`config.mk`:
```
export PLATFORM = asap7
export DESIGN_NAME = uart_tx_fifo
export DESIGN_NICKNAME = d
export VERILOG_FILES = /design/src/rtl/uart_tx_fifo.sv
export SDC_FILE = /design/constraint.sdc
export NUM_CORES = 1
export LEC_CHECK = 0
export BUFFER_PORTS_ARGS = -buffer_cell BUFx3_ASAP7_75t_R
export CAP_MARGIN = 20
export CORE_MARGIN = 1
export CORE_UTILIZATION = 35
export CORNER = BC
export DETAILED_ROUTE_END_ITERATION = 7
export SKIP_CTS_REPAIR_TIMING = 1
export SLEW_MARGIN = 20
export SYNTH_ARGS = -nofsm -noshare
export SYNTH_HDL_FRONTEND = slang
export SYNTH_SLANG_ARGS = --single-unit
```
`constraint.sdc`:
```
# times in ps, capacitances in fF
create_clock -name clk -period 420 [get_ports clk]
set_clock_uncertainty 10 [all_clocks]
set_input_delay 84 -clock clk [delete_from_list [all_inputs] [get_ports clk]]
set_output_delay 84 -clock clk [all_outputs]
set_load 10 [all_outputs]
```
`src/rtl/uart_tx_fifo.sv`:
```
// UART transmitter with a small input FIFO.
// Data width, parity, stop bits and bit period are set by parameters.
// Queued words go out back to back, with no idle gap between frames.
module uart_tx_fifo #(
  parameter int DATA_BITS    = 8,
  parameter int CLKS_PER_BIT = 868,
  parameter int PARITY       = 0,
  parameter int STOP_BITS    = 1,
  parameter int FIFO_AW      = 2
) (
  input  logic                 clk,
  input  logic                 rst,
  input  logic [DATA_BITS-1:0] tx_data,
  input  logic                 tx_valid,
  output logic                 tx_ready,
  output logic [FIFO_AW:0]     fifo_count,
  output logic                 TX,
  output logic                 busy,
  output logic                 done
);

  localparam int BAUD_W = $clog2(CLKS_PER_BIT);
  localparam int BIT_W  = $clog2(DATA_BITS + 1);
  localparam int DEPTH  = 1 << FIFO_AW;

  localparam logic [BAUD_W-1:0] BAUD_LAST = BAUD_W'(CLKS_PER_BIT - 1);
  localparam logic [BAUD_W-1:0] BAUD_PRE  = BAUD_W'(CLKS_PER_BIT - 2);
  localparam logic [BIT_W-1:0]  DATA_LAST = BIT_W'(DATA_BITS);
  localparam logic [BIT_W-1:0]  STOP_LAST = BIT_W'(STOP_BITS);
  localparam logic              PAR_INV   = (PARITY == 1);

  // Reject illegal configurations during elaboration.
  if (DATA_BITS < 5 || DATA_BITS > 9 || CLKS_PER_BIT < 2 ||
      PARITY < 0 || PARITY > 2 || (STOP_BITS != 1 && STOP_BITS != 2) ||
      FIFO_AW < 1) begin : g_bad_params
    $fatal(1, "uart_tx_fifo: illegal parameter combination");
  end

  typedef enum logic [2:0] {
    IDLE,
    START,
    DATA,
    PAR,
    STOP
  } state_t;

  state_t               state;
  logic [BAUD_W-1:0]    baud_cnt;
  logic [BIT_W-1:0]     bit_cnt;
  logic [DATA_BITS-1:0] shreg;
  logic                 par_bit;

  logic [DATA_BITS-1:0] mem [DEPTH];
  logic [FIFO_AW:0]     wr_ptr;
  logic [FIFO_AW:0]     rd_ptr;
  logic                 full;
  logic                 empty;
  logic                 push;
  logic                 pop;
  logic                 bit_end;
  logic                 frame_end;
  logic [DATA_BITS-1:0] head;

  // The extra pointer MSB separates full from empty when the low bits match.
  assign full       = (wr_ptr[FIFO_AW] != rd_ptr[FIFO_AW]) &&
                      (wr_ptr[FIFO_AW-1:0] == rd_ptr[FIFO_AW-1:0]);
  assign empty      = (wr_ptr == rd_ptr);
  assign tx_ready   = !full;
  assign fifo_count = wr_ptr - rd_ptr;
  assign push       = tx_valid && !full;
  assign head       = mem[rd_ptr[FIFO_AW-1:0]];

  assign bit_end   = (baud_cnt == BAUD_LAST);
  assign frame_end = (state == STOP) && bit_end && (bit_cnt == STOP_LAST);
  // The FSM takes a word when idle, or on the very last cycle of a frame
  // so that the next start bit follows with no gap.
  assign pop       = !empty && ((state == IDLE) || frame_end);

  // FIFO storage needs no reset; the pointers define what is valid.
  always_ff @(posedge clk) begin
    if (push) begin
      mem[wr_ptr[FIFO_AW-1:0]] <= tx_data;
    end
  end

  // FIFO pointers: advance on accepted pushes and on FSM pops.
  always_ff @(posedge clk or posedge rst) begin
    if (rst) begin
      wr_ptr <= '0;
      rd_ptr <= '0;
    end else begin
      if (push) begin
        wr_ptr <= wr_ptr + 1'b1;
      end
      if (pop) begin
        rd_ptr <= rd_ptr + 1'b1;
      end
    end
  end

  // Frame sequencer: bit timing, shifting and registered line outputs.
  always_ff @(posedge clk or posedge rst) begin
    if (rst) begin
      state    <= IDLE;
      baud_cnt <= '0;
      bit_cnt  <= '0;
      shreg    <= '0;
      par_bit  <= 1'b0;
      TX       <= 1'b1;
      busy     <= 1'b0;
      done     <= 1'b0;
    end else begin
      done <= (state == STOP) && (baud_cnt == BAUD_PRE) && (bit_cnt == STOP_LAST);
      if (state != IDLE) begin
        baud_cnt <= bit_end ? '0 : baud_cnt + BAUD_W'(1);
      end
      case (state)
        IDLE: begin
          baud_cnt <= '0;
          bit_cnt  <= '0;
          if (pop) begin
            shreg   <= head;
            par_bit <= (^head) ^ PAR_INV;
            state   <= START;
            TX      <= 1'b0;
            busy    <= 1'b1;
          end
        end
        START: begin
          if (bit_end) begin
            state   <= DATA;
            TX      <= shreg[0];
            shreg   <= {1'b0, shreg[DATA_BITS-1:1]};
            bit_cnt <= BIT_W'(1);
          end
        end
        DATA: begin
          if (bit_end) begin
            if (bit_cnt == DATA_LAST) begin
              if (PARITY != 0) begin
                state <= PAR;
                TX    <= par_bit;
              end else begin
                state   <= STOP;
                TX      <= 1'b1;
                bit_cnt <= BIT_W'(1);
              end
            end else begin
              TX      <= shreg[0];
              shreg   <= {1'b0, shreg[DATA_BITS-1:1]};
              bit_cnt <= bit_cnt + BIT_W'(1);
            end
          end
        end
        PAR: begin
          if (bit_end) begin
            state   <= STOP;
            TX      <= 1'b1;
            bit_cnt <= BIT_W'(1);
          end
        end
        STOP: begin
          if (bit_end) begin
            if (bit_cnt == STOP_LAST) begin
              if (pop) begin
                shreg   <= head;
                par_bit <= (^head) ^ PAR_INV;
                state   <= START;
                TX      <= 1'b0;
              end else begin
                state   <= IDLE;
                TX      <= 1'b1;
                busy    <= 1'b0;
                bit_cnt <= '0;
              end
            end else begin
              bit_cnt <= bit_cnt + BIT_W'(1);
            end
          end
        end
        default: begin
          state <= IDLE;
          TX    <= 1'b1;
          busy  <= 1'b0;
        end
      endcase
    end
  end

endmodule

```
==> results.sh, run 1 <==
export IMPL_status="finished clean"
export IMPL_min_path_cells=1
export IMPL_die_x_um=14.1
export IMPL_clk_pin_slew_ps=16
export IMPL_use_m2=0.127
export IMPL_drt_iter0_markers=56
export IMPL_synth_seq_cells=66
export IMPL_grt_pass1_wl_um=1410
export IMPL_r2r_start="rd_ptr[1]"
export IMPL_slew_viol_final=0
export IMPL_place_detailed_hpwl_um=604
export IMPL_slowest_delay_ps=65
export IMPL_yosysSeqAreaShare=0.433
export IMPL_drive_gt1_frac=0.279
export IMPL_ys_warn_count=1
export IMPL_reg2reg_depth=6
export IMPL_core_area_um2=143
export IMPL_crit_path_top_delay_cell="DFFASRHQNx1"
export IMPL_worstMarginPinSlew_ps=120
export IMPL_rows=44
export IMPL_power_total_w=0.000934
export IMPL_worstPathMaxFanout=11
export IMPL_worstSetupEndpointType="output port"
export IMPL_maxCapViolCount=0
export IMPL_avgRoutedWirePerCell_um=1.66
export IMPL_path_depth=5
export IMPL_die_h_um=14.1
export IMPL_timing_final_crit_share=0.799
export IMPL_netlist_area_um2=51.3
export IMPL_vias=3267
export IMPL_synthTopCellsByArea="DFFASRHQNx1 25%, DFFHQNx1 18%, AO21x1 12%"
export IMPL_crit_type="reg2out"
export IMPL_min_to="shreg[7]"
export IMPL_final_net_count=427
export IMPL_yosysTopAreaCell="DFFASRHQNx1"
export IMPL_cp_top_family="buffers and inverters"
export IMPL_avgViaCountPerCell=6.43
export IMPL_syn_avg_cell_area_um2=0.139
export IMPL_final_core_util=0.402
export IMPL_r2r_setup_slack_ps=126
export IMPL_synth_top_area_frac=0.251
export IMPL_setup_viol=0
export IMPL_drcViolationCount=0
export IMPL_ant_nets=0
export IMPL_hold_class="reg2reg"
export IMPL_dp_cells=492
export IMPL_min_period_ps=336
export IMPL_tns_ps=0
export IMPL_rsz0062_at_grt="false"
export IMPL_drt_wl_total_um=843
export IMPL_grt_busiest_layer="M2"
export IMPL_crit_top_cell="INVx1"
export IMPL_synthCells=370
export IMPL_htreeDepth=3
export IMPL_track_usage=0.0555
export IMPL_grt_util_m4=0.0200
export IMPL_required_ps=326
export IMPL_ios=18
export IMPL_clk_latency_ps=47
export IMPL_hold_viol=0
export IMPL_path_cells="INVx1 > NAND2x1 > FAx1 > INVx1 > BUFx3"
export IMPL_cts_max_path_buffers=2
export IMPL_grt_pass1_vias=3044
export IMPL_dieArea_um2=199
export IMPL_grt_max_degree=22
export IMPL_overflow=0
export IMPL_port_buffers=17
export IMPL_grt_util_m3=0.104
export IMPL_final_cells=508
export IMPL_clkSinkCount=66
export IMPL_relSlewSlack=0.626
export IMPL_p_leak_nw=34.3
export IMPL_start_kind="flip-flop"
export IMPL_hp_start="shreg[7]"
export IMPL_p_per_area_nw_per_um2=16200
export IMPL_path_buf_inv=3
export IMPL_worst_ep_arrival_time_ps=242
export IMPL_area_growth_pct=12.1
export IMPL_final_common_cell="AO21x1"
export IMPL_tritoncts="built"
export IMPL_dr_pass1_iters=3
export IMPL_cts_inserted_buffers=9
export IMPL_place_congestion=0.531
export IMPL_ys_types=33
export IMPL_start_util=0.359
export IMPL_max_freq_ghz=2.98
export IMPL_final_cell_mix="70 x AO21x1, 38 x NOR2x1, 34 x DFFASRHQNx1, 34 x TIEHIx1, 32 x DFFHQNx1"
export IMPL_cts_root_buf="BUFx4"
export IMPL_diodes=0
export IMPL_ir_drop_mv=3.14
export IMPL_r2r_end="shreg[7]"
metrics by stage:
step | setup slack, ps | area [µm²] | hold slack [ps]
after global placement | 131 | 55.3 | 30.6
final | 84.3 | 57.6 | 30.0
after global routing | 68.8 | 57.6 | 31.9
after floorplan | 162 | 52.8 | 28.0
after detailed placement | 128 | 55.3 | 30.4
after CTS | 77.2 | 57.6 | 30.5
cell families (layout without fill, tap and decap cells):
logic type / count (synthesis) / after routing / synth area share
other cells: 1 / 34 / 0.000852
fa+ha+maj: 1 / 1 / 0.00398
buf+inv: 38 / 55 / 0.0491
simple gates: 141 / 141 / 0.252
compound gates: 108 / 108 / 0.214
xor+xnor: 15 / 15 / 0.0469
flops: 66 / 66 / 0.433
sequential cells by signal (all words and copies together) (netlist names):
| signal | flops |
|---|---|
| mem | 32 |
| baud_cnt | 10 |
| shreg | 8 |
| bit_cnt | 4 |
| rd_ptr | 3 |
| state | 3 |
| wr_ptr | 3 |
| TX | 1 |
| busy | 1 |
| done | 1 |
power by group:
part	switching (W)	internal, W	total [W]
Sequential	0.0000497	0.000321	0.000370
Clock	0.0000884	0.000131	0.000219
Combinational	0.000155	0.000189	0.000344
Total	0.000293	0.000640	0.000934
per-layer routing:
| metal | part of all wire | wire, µm |
|---|---|---|
| M7 | 0 | 0 |
| M5 | 0.031 | 26 |
| M2 | 0.43 | 363 |
| M4 | 0.056 | 47 |
| M6 | 0 | 0 |
| M3 | 0.48 | 406 |
synth_stat cells (all sizes together):
library cell  number
AND2              34
AND3              15
AND4               4
AND5               1
AO21              70
AO31               3
AO32               3
AOI21              3
BUF               17
DFFASRHQN         34
DFFHQN            32
FA                 1
INV               21
NAND2             18
NOR2              38
NOR3               2
OA21               7
OA211              9
OA31               1
OAI21             10
OAI22              2
OR2               11
OR3               12
OR4                6
TIEHI              1
XNOR2              8
XOR2               7
layout make-up:
cell class | instances | area, µm²
Fill cell | 717 | 85.5
Multi-Input combinational cell | 265 | 26.6
Sequential cell | 66 | 22.2
Tap cell | 88 | 2.57
Clock buffer | 14 | 2.10
Timing Repair Buffer | 18 | 1.57
Tie cell | 34 | 1.49
Inverter | 21 | 0.919
Clock inverter | 2 | 0.146
how the worst max path moves through the flow:
stage	startpoint	to	slack [ps]
2_1_floorplan	rd_ptr[0]	fifo_count[1]	162
4_1_cts	rd_ptr[0]	fifo_count[1]	77
5_1_grt	rd_ptr[0]	fifo_count[1]	69
6_report	rd_ptr[0]	fifo_count[1]	84
3_5_place_dp	rd_ptr[1]	shreg[7]	128
3_3_place_gp	rd_ptr[0]	fifo_count[1]	131
No activity file was read; power rests on OpenSTA's default activity.
==> run 2, diff against run 1 <==
--- a/config.mk
+++ b/config.mk
@@ -5,6 +5,7 @@
 export SDC_FILE = /design/constraint.sdc
 export NUM_CORES = 1
 export LEC_CHECK = 0
+export ABC_AREA = 1
 export BUFFER_PORTS_ARGS = -buffer_cell BUFx3_ASAP7_75t_R
 export CAP_MARGIN = 20
 export CORE_MARGIN = 1
==> constraint.sdc (replaced) <==
# times in ps, capacitances in fF
create_clock -name clk -period 335 [get_ports clk]
set_clock_uncertainty 10 [all_clocks]
set_input_delay 67 -clock clk [delete_from_list [all_inputs] [get_ports clk]]
set_output_delay 67 -clock clk [all_outputs]
set_load 10 [all_outputs]
==> run 2 against run 1 <==
  * First-iteration DRC count grew 7.1%
  * Clock power grew 6%
  * Critical path depth is the same
  * Via count grew 5.9%
  * Die area grew 10%
  * Flip-flop and latch count is the same
  * Clock-buffer cell count shrank 2
  * Routed wire length grew 8.1%
  * Utilization shrank 0.87 points
  * Total power grew 9.5%
  * Largest power group unchanged
  * Highest routed layer unchanged
==> results.sh, run 2 <==
export IMPL_status="finished clean"
export IMPL_place_detailed_hpwl_um=730
export IMPL_required_ps=258
export IMPL_worstMarginPinSlew_ps=128
export IMPL_die_h_um=14.8
export IMPL_hold_class="reg2reg"
export IMPL_track_usage=0.0569
export IMPL_avgViaCountPerCell=5.99
export IMPL_grt_util_m3=0.112
export IMPL_post_dp_cell_area_um2=61.9
export IMPL_area_growth_pct=11.1
export IMPL_ys_flop_type="DFFASRHQNx1"
export IMPL_cts_inserted_buffers=9
export IMPL_ys_warn_count=1
export IMPL_clk_latency_ps=48
export IMPL_core_area_um2=162
export IMPL_port_buffers=17
export IMPL_ys_async_sr_fraction=0.515
export IMPL_dieArea_um2=219
export IMPL_p_leak_nw=37.0
export IMPL_overflow=0
export IMPL_hold_viol=0
export IMPL_syn_avg_cell_area_um2=0.134
export IMPL_yosysTopAreaCell="DFFASRHQNx1"
export IMPL_die_x_um=14.8
export IMPL_ir_drop_mv=3.50
export IMPL_final_cell_mix="74 x NAND2x1, 58 x INVx1, 52 x OAI21x1"
export IMPL_tns_ps=0
export IMPL_grt_busiest_layer="M2"
export IMPL_ios=18
export IMPL_slowest_delay_ps=73
export IMPL_synthTopCellsByArea="DFFASRHQNx1 22%, DFFHQNx1 16%, NAND2x1 11%"
export IMPL_drive_gt1_frac=0.184
export IMPL_clkSinkCount=66
export IMPL_relSlewSlack=0.600
export IMPL_drt_iter0_markers=60
export IMPL_htreeDepth=3
export IMPL_diodes=0
export IMPL_start_kind="flip-flop"
export IMPL_use_m2=0.126
export IMPL_ys_types=36
export IMPL_final_net_count=491
export IMPL_netlist_area_um2=57.3
export IMPL_path_cells="INVx1 > NAND2x1 > FAx1 > XNOR2x2 > BUFx3"
export IMPL_final_common_cell="NAND2x1"
export IMPL_grt_pass1_wl_um=1570
export IMPL_worstSetupEndpointType="output port"
export IMPL_r2r_setup_slack_ps=64
export IMPL_cts_max_path_buffers=2
export IMPL_synth_seq_cells=66
export IMPL_netlist_top_cells_count="74 x NAND2x1, 58 x INVx1, 52 x OAI21x1"
export IMPL_ant_nets=0
export IMPL_power_total_w=0.00102
export IMPL_slew_viol_final=0
export IMPL_worstPathMaxFanout=13
export IMPL_fin_area_um2=63.7
export IMPL_tritoncts="built"
export IMPL_crit_path_top_delay_cell="DFFASRHQNx1"
export IMPL_min_to="mem[2][6]"
export IMPL_reg2reg_depth=6
export IMPL_max_freq_ghz=3.31
export IMPL_grt_util_m4=0.0201
export IMPL_dr_pass1_iters=4
export IMPL_grt_pass1_vias=3372
export IMPL_r2r_start="rd_ptr[0]"
export IMPL_min_path_cells=1
export IMPL_min_period_ps=302
export IMPL_p_per_area_nw_per_um2=16100
export IMPL_drcViolationCount=0
export IMPL_crit_type="reg2out"
export IMPL_r2r_end="mem[2][3]"
export IMPL_maxCapViolCount=0
export IMPL_yosysSeqAreaShare=0.388
export IMPL_vias=3460
export IMPL_cts_root_buf="BUFx4"
export IMPL_largest_reg_flops=32
export IMPL_hp_start="mem[2][6]"
export IMPL_clk_pin_slew_ps=17
export IMPL_avgRoutedWirePerCell_um=1.58
export IMPL_synthCells=427
export IMPL_start_util=0.354
export IMPL_drt_wl_total_um=911
export IMPL_synth_most_common_cell="NAND2x1"
export IMPL_place_congestion=0.525
export IMPL_rsz0062_at_grt="false"
export IMPL_setup_viol=0
export IMPL_rows=47
export IMPL_synth_top_area_frac=0.225
export IMPL_grt_max_degree=19
export IMPL_worst_ep_arrival_time_ps=225
export IMPL_final_core_util=0.394
export IMPL_fillCellCount=820
export IMPL_timing_final_crit_share=0.901
==> run 2: cell types whose count changed after synthesis, sizes merged, moves of 15 or more <==
| cell | previous run | this run |
|---|---|---|
| AOI21 | 3 | 21 |
| AO21 | 70 | 23 |
| OAI21 | 10 | 52 |
| NAND3 | 0 | 15 |
| INV | 21 | 62 |
| NAND2 | 18 | 81 |
| AND2 | 34 | 16 |
==> run 2: how the worst max path moves through the flow <==
stage               from       endpoint  cells after the start
6_report       rd_ptr[0]  fifo_count[2]                      5
5_1_grt        rd_ptr[0]  fifo_count[2]                      5
4_1_cts        rd_ptr[0]  fifo_count[2]                      5
3_5_place_dp   rd_ptr[0]      mem[2][4]                      6
3_3_place_gp   rd_ptr[0]      mem[2][6]                      6
2_1_floorplan  rd_ptr[0]  fifo_count[1]                      4
==> run 2: report_power, final <==
part | leakage (nW) | switching (W) | internal [W] | total [W]
logic | 26.7 | 0.000190 | 0.000131 | 0.000321
clock network | 1.44 | 0.000114 | 0.000118 | 0.000232
registers | 8.82 | 0.0000675 | 0.000402 | 0.000469
total | 37.0 | 0.000372 | 0.000650 | 0.00102
==> run 2: cell type report <==
| class | instances | area [µm²] | share of cell area |
|---|---|---|---|
| Clock buffer | 12 | 1.50 | 0.0236 |
| Clock inverter | 4 | 0.306 | 0.00481 |
| Inverter | 62 | 2.86 | 0.0449 |
| Multi-Input combinational cell | 287 | 30.9 | 0.485 |
| Sequential cell | 66 | 22.2 | 0.349 |
| Tap cell | 94 | 2.74 | 0.0431 |
| Tie cell | 34 | 1.49 | 0.0234 |
| Timing Repair Buffer | 19 | 1.66 | 0.0261 |
==> run 2: worst max-delay path: cells and delay by family (launching register included) <==
| kind | cells | cell delay [ps] |
|---|---|---|
| XOR/XNOR | 1 | 30 |
| adder cells (fa/ha/maj) | 1 | 19 |
| buffers and inverters | 2 | 42 |
| AND/OR/NAND/NOR | 1 | 12 |
| flip-flops | 1 | 73 |
==> run 2: stage by stage <==
| stage | std cells | hold WS [ps] | worst slack, ps |
|---|---|---|---|
| 4_1_cts | 578 | 23.5 | 31.1 |
| 3_5_place_dp | 562 | 24.9 | 71.4 |
| 5_1_grt | 578 | 21.6 | 23.4 |
| 6_report | 578 | 25.0 | 33.2 |
| 2_1_floorplan | 460 | 24.0 | 96.5 |
| 3_3_place_gp | 562 | 24.8 | 75.8 |
==> run 2: kinds of logic (layout without fill, tap and decap cells) <==
| logic type | after synthesis | in the layout | share of synthesized area |
|---|---|---|---|
| other | 1 | 34 | 0.000763 |
| buffers and inverters | 73 | 97 | 0.0725 |
| xor gates and xnor gates | 11 | 11 | 0.0308 |
| and+or+nand+nor | 163 | 163 | 0.287 |
| AOI/OAI and AO/OA | 112 | 112 | 0.218 |
| adders and majority gates | 1 | 1 | 0.00356 |
| DFF | 66 | 66 | 0.388 |
==> run 2: metal layers <==
metal  vias to the layer above  wire (µm)  share of wire
M5                           0         21          0.023
M7                           -          0              0
M2                        1898        374           0.41
M4                          19         53          0.058
M1                        1437          -              -
M6                           0          0              0
M3                         106        461           0.51
==> run 3, diff against run 2 <==
--- a/config.mk
+++ b/config.mk
@@ -12,6 +12,7 @@
 export CORE_UTILIZATION = 35
 export CORNER = BC
 export DETAILED_ROUTE_END_ITERATION = 7
+export PLACE_DENSITY_LB_ADDON = 0.25
 export SKIP_CTS_REPAIR_TIMING = 1
 export SLEW_MARGIN = 20
 export SYNTH_ARGS = -nofsm -noshare
==> run 3 against run 2 <==
  * Register-to-register slack improved by 2 ps
  * Largest power group unchanged
  * Largest cell class unchanged
  * Highest routed layer unchanged
  * Non-clock buffer count did not move
  * Via count shrank 0.46%
  * Global-route usage is essentially flat
  * Routed wire length increased by 1.3%
  * Clock-buffer cell count shrank 3
==> results.sh, run 3 (synthesized netlist as in run 2, its figures left out) <==
export IMPL_place_detailed_hpwl_um=727
export IMPL_cts_max_path_buffers=2
export IMPL_clk_pin_slew_ps=20
export IMPL_largest_reg_flops=32
export IMPL_fillCellCount=792
export IMPL_avgViaCountPerCell=5.96
export IMPL_combPwrFrac=0.318
export IMPL_area_growth_pct=11.2
export IMPL_worstSetupEndpointType="output port"
export IMPL_core_area_um2=162
export IMPL_grt_util_m4=0.0179
export IMPL_required_ps=258
export IMPL_final_cell_mix="74 x NAND2x1, 58 x INVx1, 52 x OAI21x1"
export IMPL_p_seq_frac=0.465
export IMPL_p_per_area_nw_per_um2=15800
export IMPL_drive_gt1_frac=0.184
export IMPL_status="finished clean"
export IMPL_tns_ps=0
export IMPL_die_x_um=14.8
export IMPL_tritoncts="built"
export IMPL_crit_type="reg2out"
export IMPL_min_period_ps=304
export IMPL_maxCapViolCount=0
export IMPL_netSwitchingPower_w=0.000395
export IMPL_final_common_cell="NAND2x1"
export IMPL_ios=18
export IMPL_diodes=0
export IMPL_grt_util_m3=0.113
export IMPL_hold_viol=0
export IMPL_p_leak_nw=36.8
export IMPL_dr_pass1_iters=3
export IMPL_worst_ep_arrival_time_ps=227
export IMPL_drcViolationCount=0
export IMPL_cts_root_buf="BUFx4"
export IMPL_r2r_start="rd_ptr[0]"
export IMPL_max_freq_ghz=3.29
export IMPL_port_buffers=17
export IMPL_place_congestion=0.527
export IMPL_hold_class="in2reg"
export IMPL_clock_power_share=0.217
export IMPL_crit_start="rd_ptr[0]"
export IMPL_hold_slack_ps=23.4
export IMPL_ant_nets=0
export IMPL_p_int_w=0.000615
export IMPL_htreeDepth=3
export IMPL_die_h_um=14.8
export IMPL_worstPathMaxFanout=13
export IMPL_hp_start="tx_data[7]"
export IMPL_drt_wl_total_um=923
export IMPL_setup_viol=0
export IMPL_cts_inserted_buffers=9
export IMPL_use_m2=0.128
export IMPL_final_net_count=491
export IMPL_drt_iter0_markers=75
export IMPL_dieArea_um2=219
export IMPL_grt_pass1_vias=3232
export IMPL_slew_viol_final=0
export IMPL_grt_max_degree=19
export IMPL_grt_busiest_layer="M2"
export IMPL_clk_latency_ps=49
export IMPL_vias=3444
export IMPL_worstMarginPinSlew_ps=123
export IMPL_grt_pass1_wl_um=1540
export IMPL_start_kind="flip-flop"
export IMPL_rows=47
export IMPL_overflow=0
export IMPL_switching_share=0.391
export IMPL_timing_final_crit_share=0.906
export IMPL_start_util=0.354
export IMPL_avgRoutedWirePerCell_um=1.60
export IMPL_clkSinkCount=66
export IMPL_rsz0062_at_grt="false"
export IMPL_relSlewSlack=0.616
export IMPL_ir_drop_mv=3.72
export IMPL_track_usage=0.0565
export IMPL_r2r_setup_slack_ps=65
run 3: cell types whose count changed in the layout (fill, tap and decap cells not counted):
cell          delta
INVx6            +4
BUFx24           -1
INVx3            -1
BUFx2            -2
CKINVDCx5p33     +1
INVx2            -1
run 3: layer usage:
layer  wire length, µm  vias to the layer above
M5                  18                        0
M6                   0                        0
M7                   0                        -
M1                   -                     1437
M4                  38                       22
M2                 399                     1905
M3                 468                       80
run 3: path summary, 6_finish.rpt:
| check | endpoint | cells past startpoint |
|---|---|---|
| setup / recovery | fifo_count[2] | 5 |
| hold / removal | mem[2][7] | 3 |
| setup reg to reg | mem[2][6] | 6 |
| hold reg to reg | mem[2][0] | 1 |
| max in group asynchronous | bit_cnt[3] | 3 |
| min in group asynchronous | wr_ptr[1] | 2 |
run 3: critical path: stages, from the launching register on:
cell and delay (ps):
DFFASRHQNx1 74, INVx1 21, NAND2x1 12, FAx1 19, XNOR2x2 30, BUFx3 20
run 3: per-stage QoR:
step / setup slack, ps / std cells / utilization / area (µm²) / total power, W
after CTS: 28.3 / 578 / 0.394 / 63.7 / 0.00102
final: 31.5 / 578 / 0.394 / 63.7 / 0.00101
after global routing: 19.8 / 578 / 0.394 / 63.7 / 0.00105
after global placement: 74.8 / 562 / 0.383 / 61.9 / 0.000800
after detailed placement: 71.0 / 562 / 0.383 / 61.9 / 0.000805
after floorplan: 96.5 / 460 / - / 58.8 / 0.000767
run 3: power by group through the flow:
stage	logic (W)	registers (W)	clock network, W
final	0.000321	0.000469	0.000219
after global routing	0.000338	0.000476	0.000233
after CTS	0.000325	0.000470	0.000225
after detailed placement	0.000324	0.000481	0
after global placement	0.000321	0.000479	0
after floorplan	0.000295	0.000473	0
run 3: layout make-up:
cell class | instances | area, µm² | share of cell area
Inverter | 62 | 2.86 | 0.0448
Sequential cell | 66 | 22.2 | 0.349
Clock inverter | 7 | 0.962 | 0.0151
Clock buffer | 9 | 0.919 | 0.0144
Tap cell | 94 | 2.74 | 0.0430
Multi-Input combinational cell | 287 | 30.9 | 0.485
Timing Repair Buffer | 19 | 1.66 | 0.0261
Tie cell | 34 | 1.49 | 0.0233
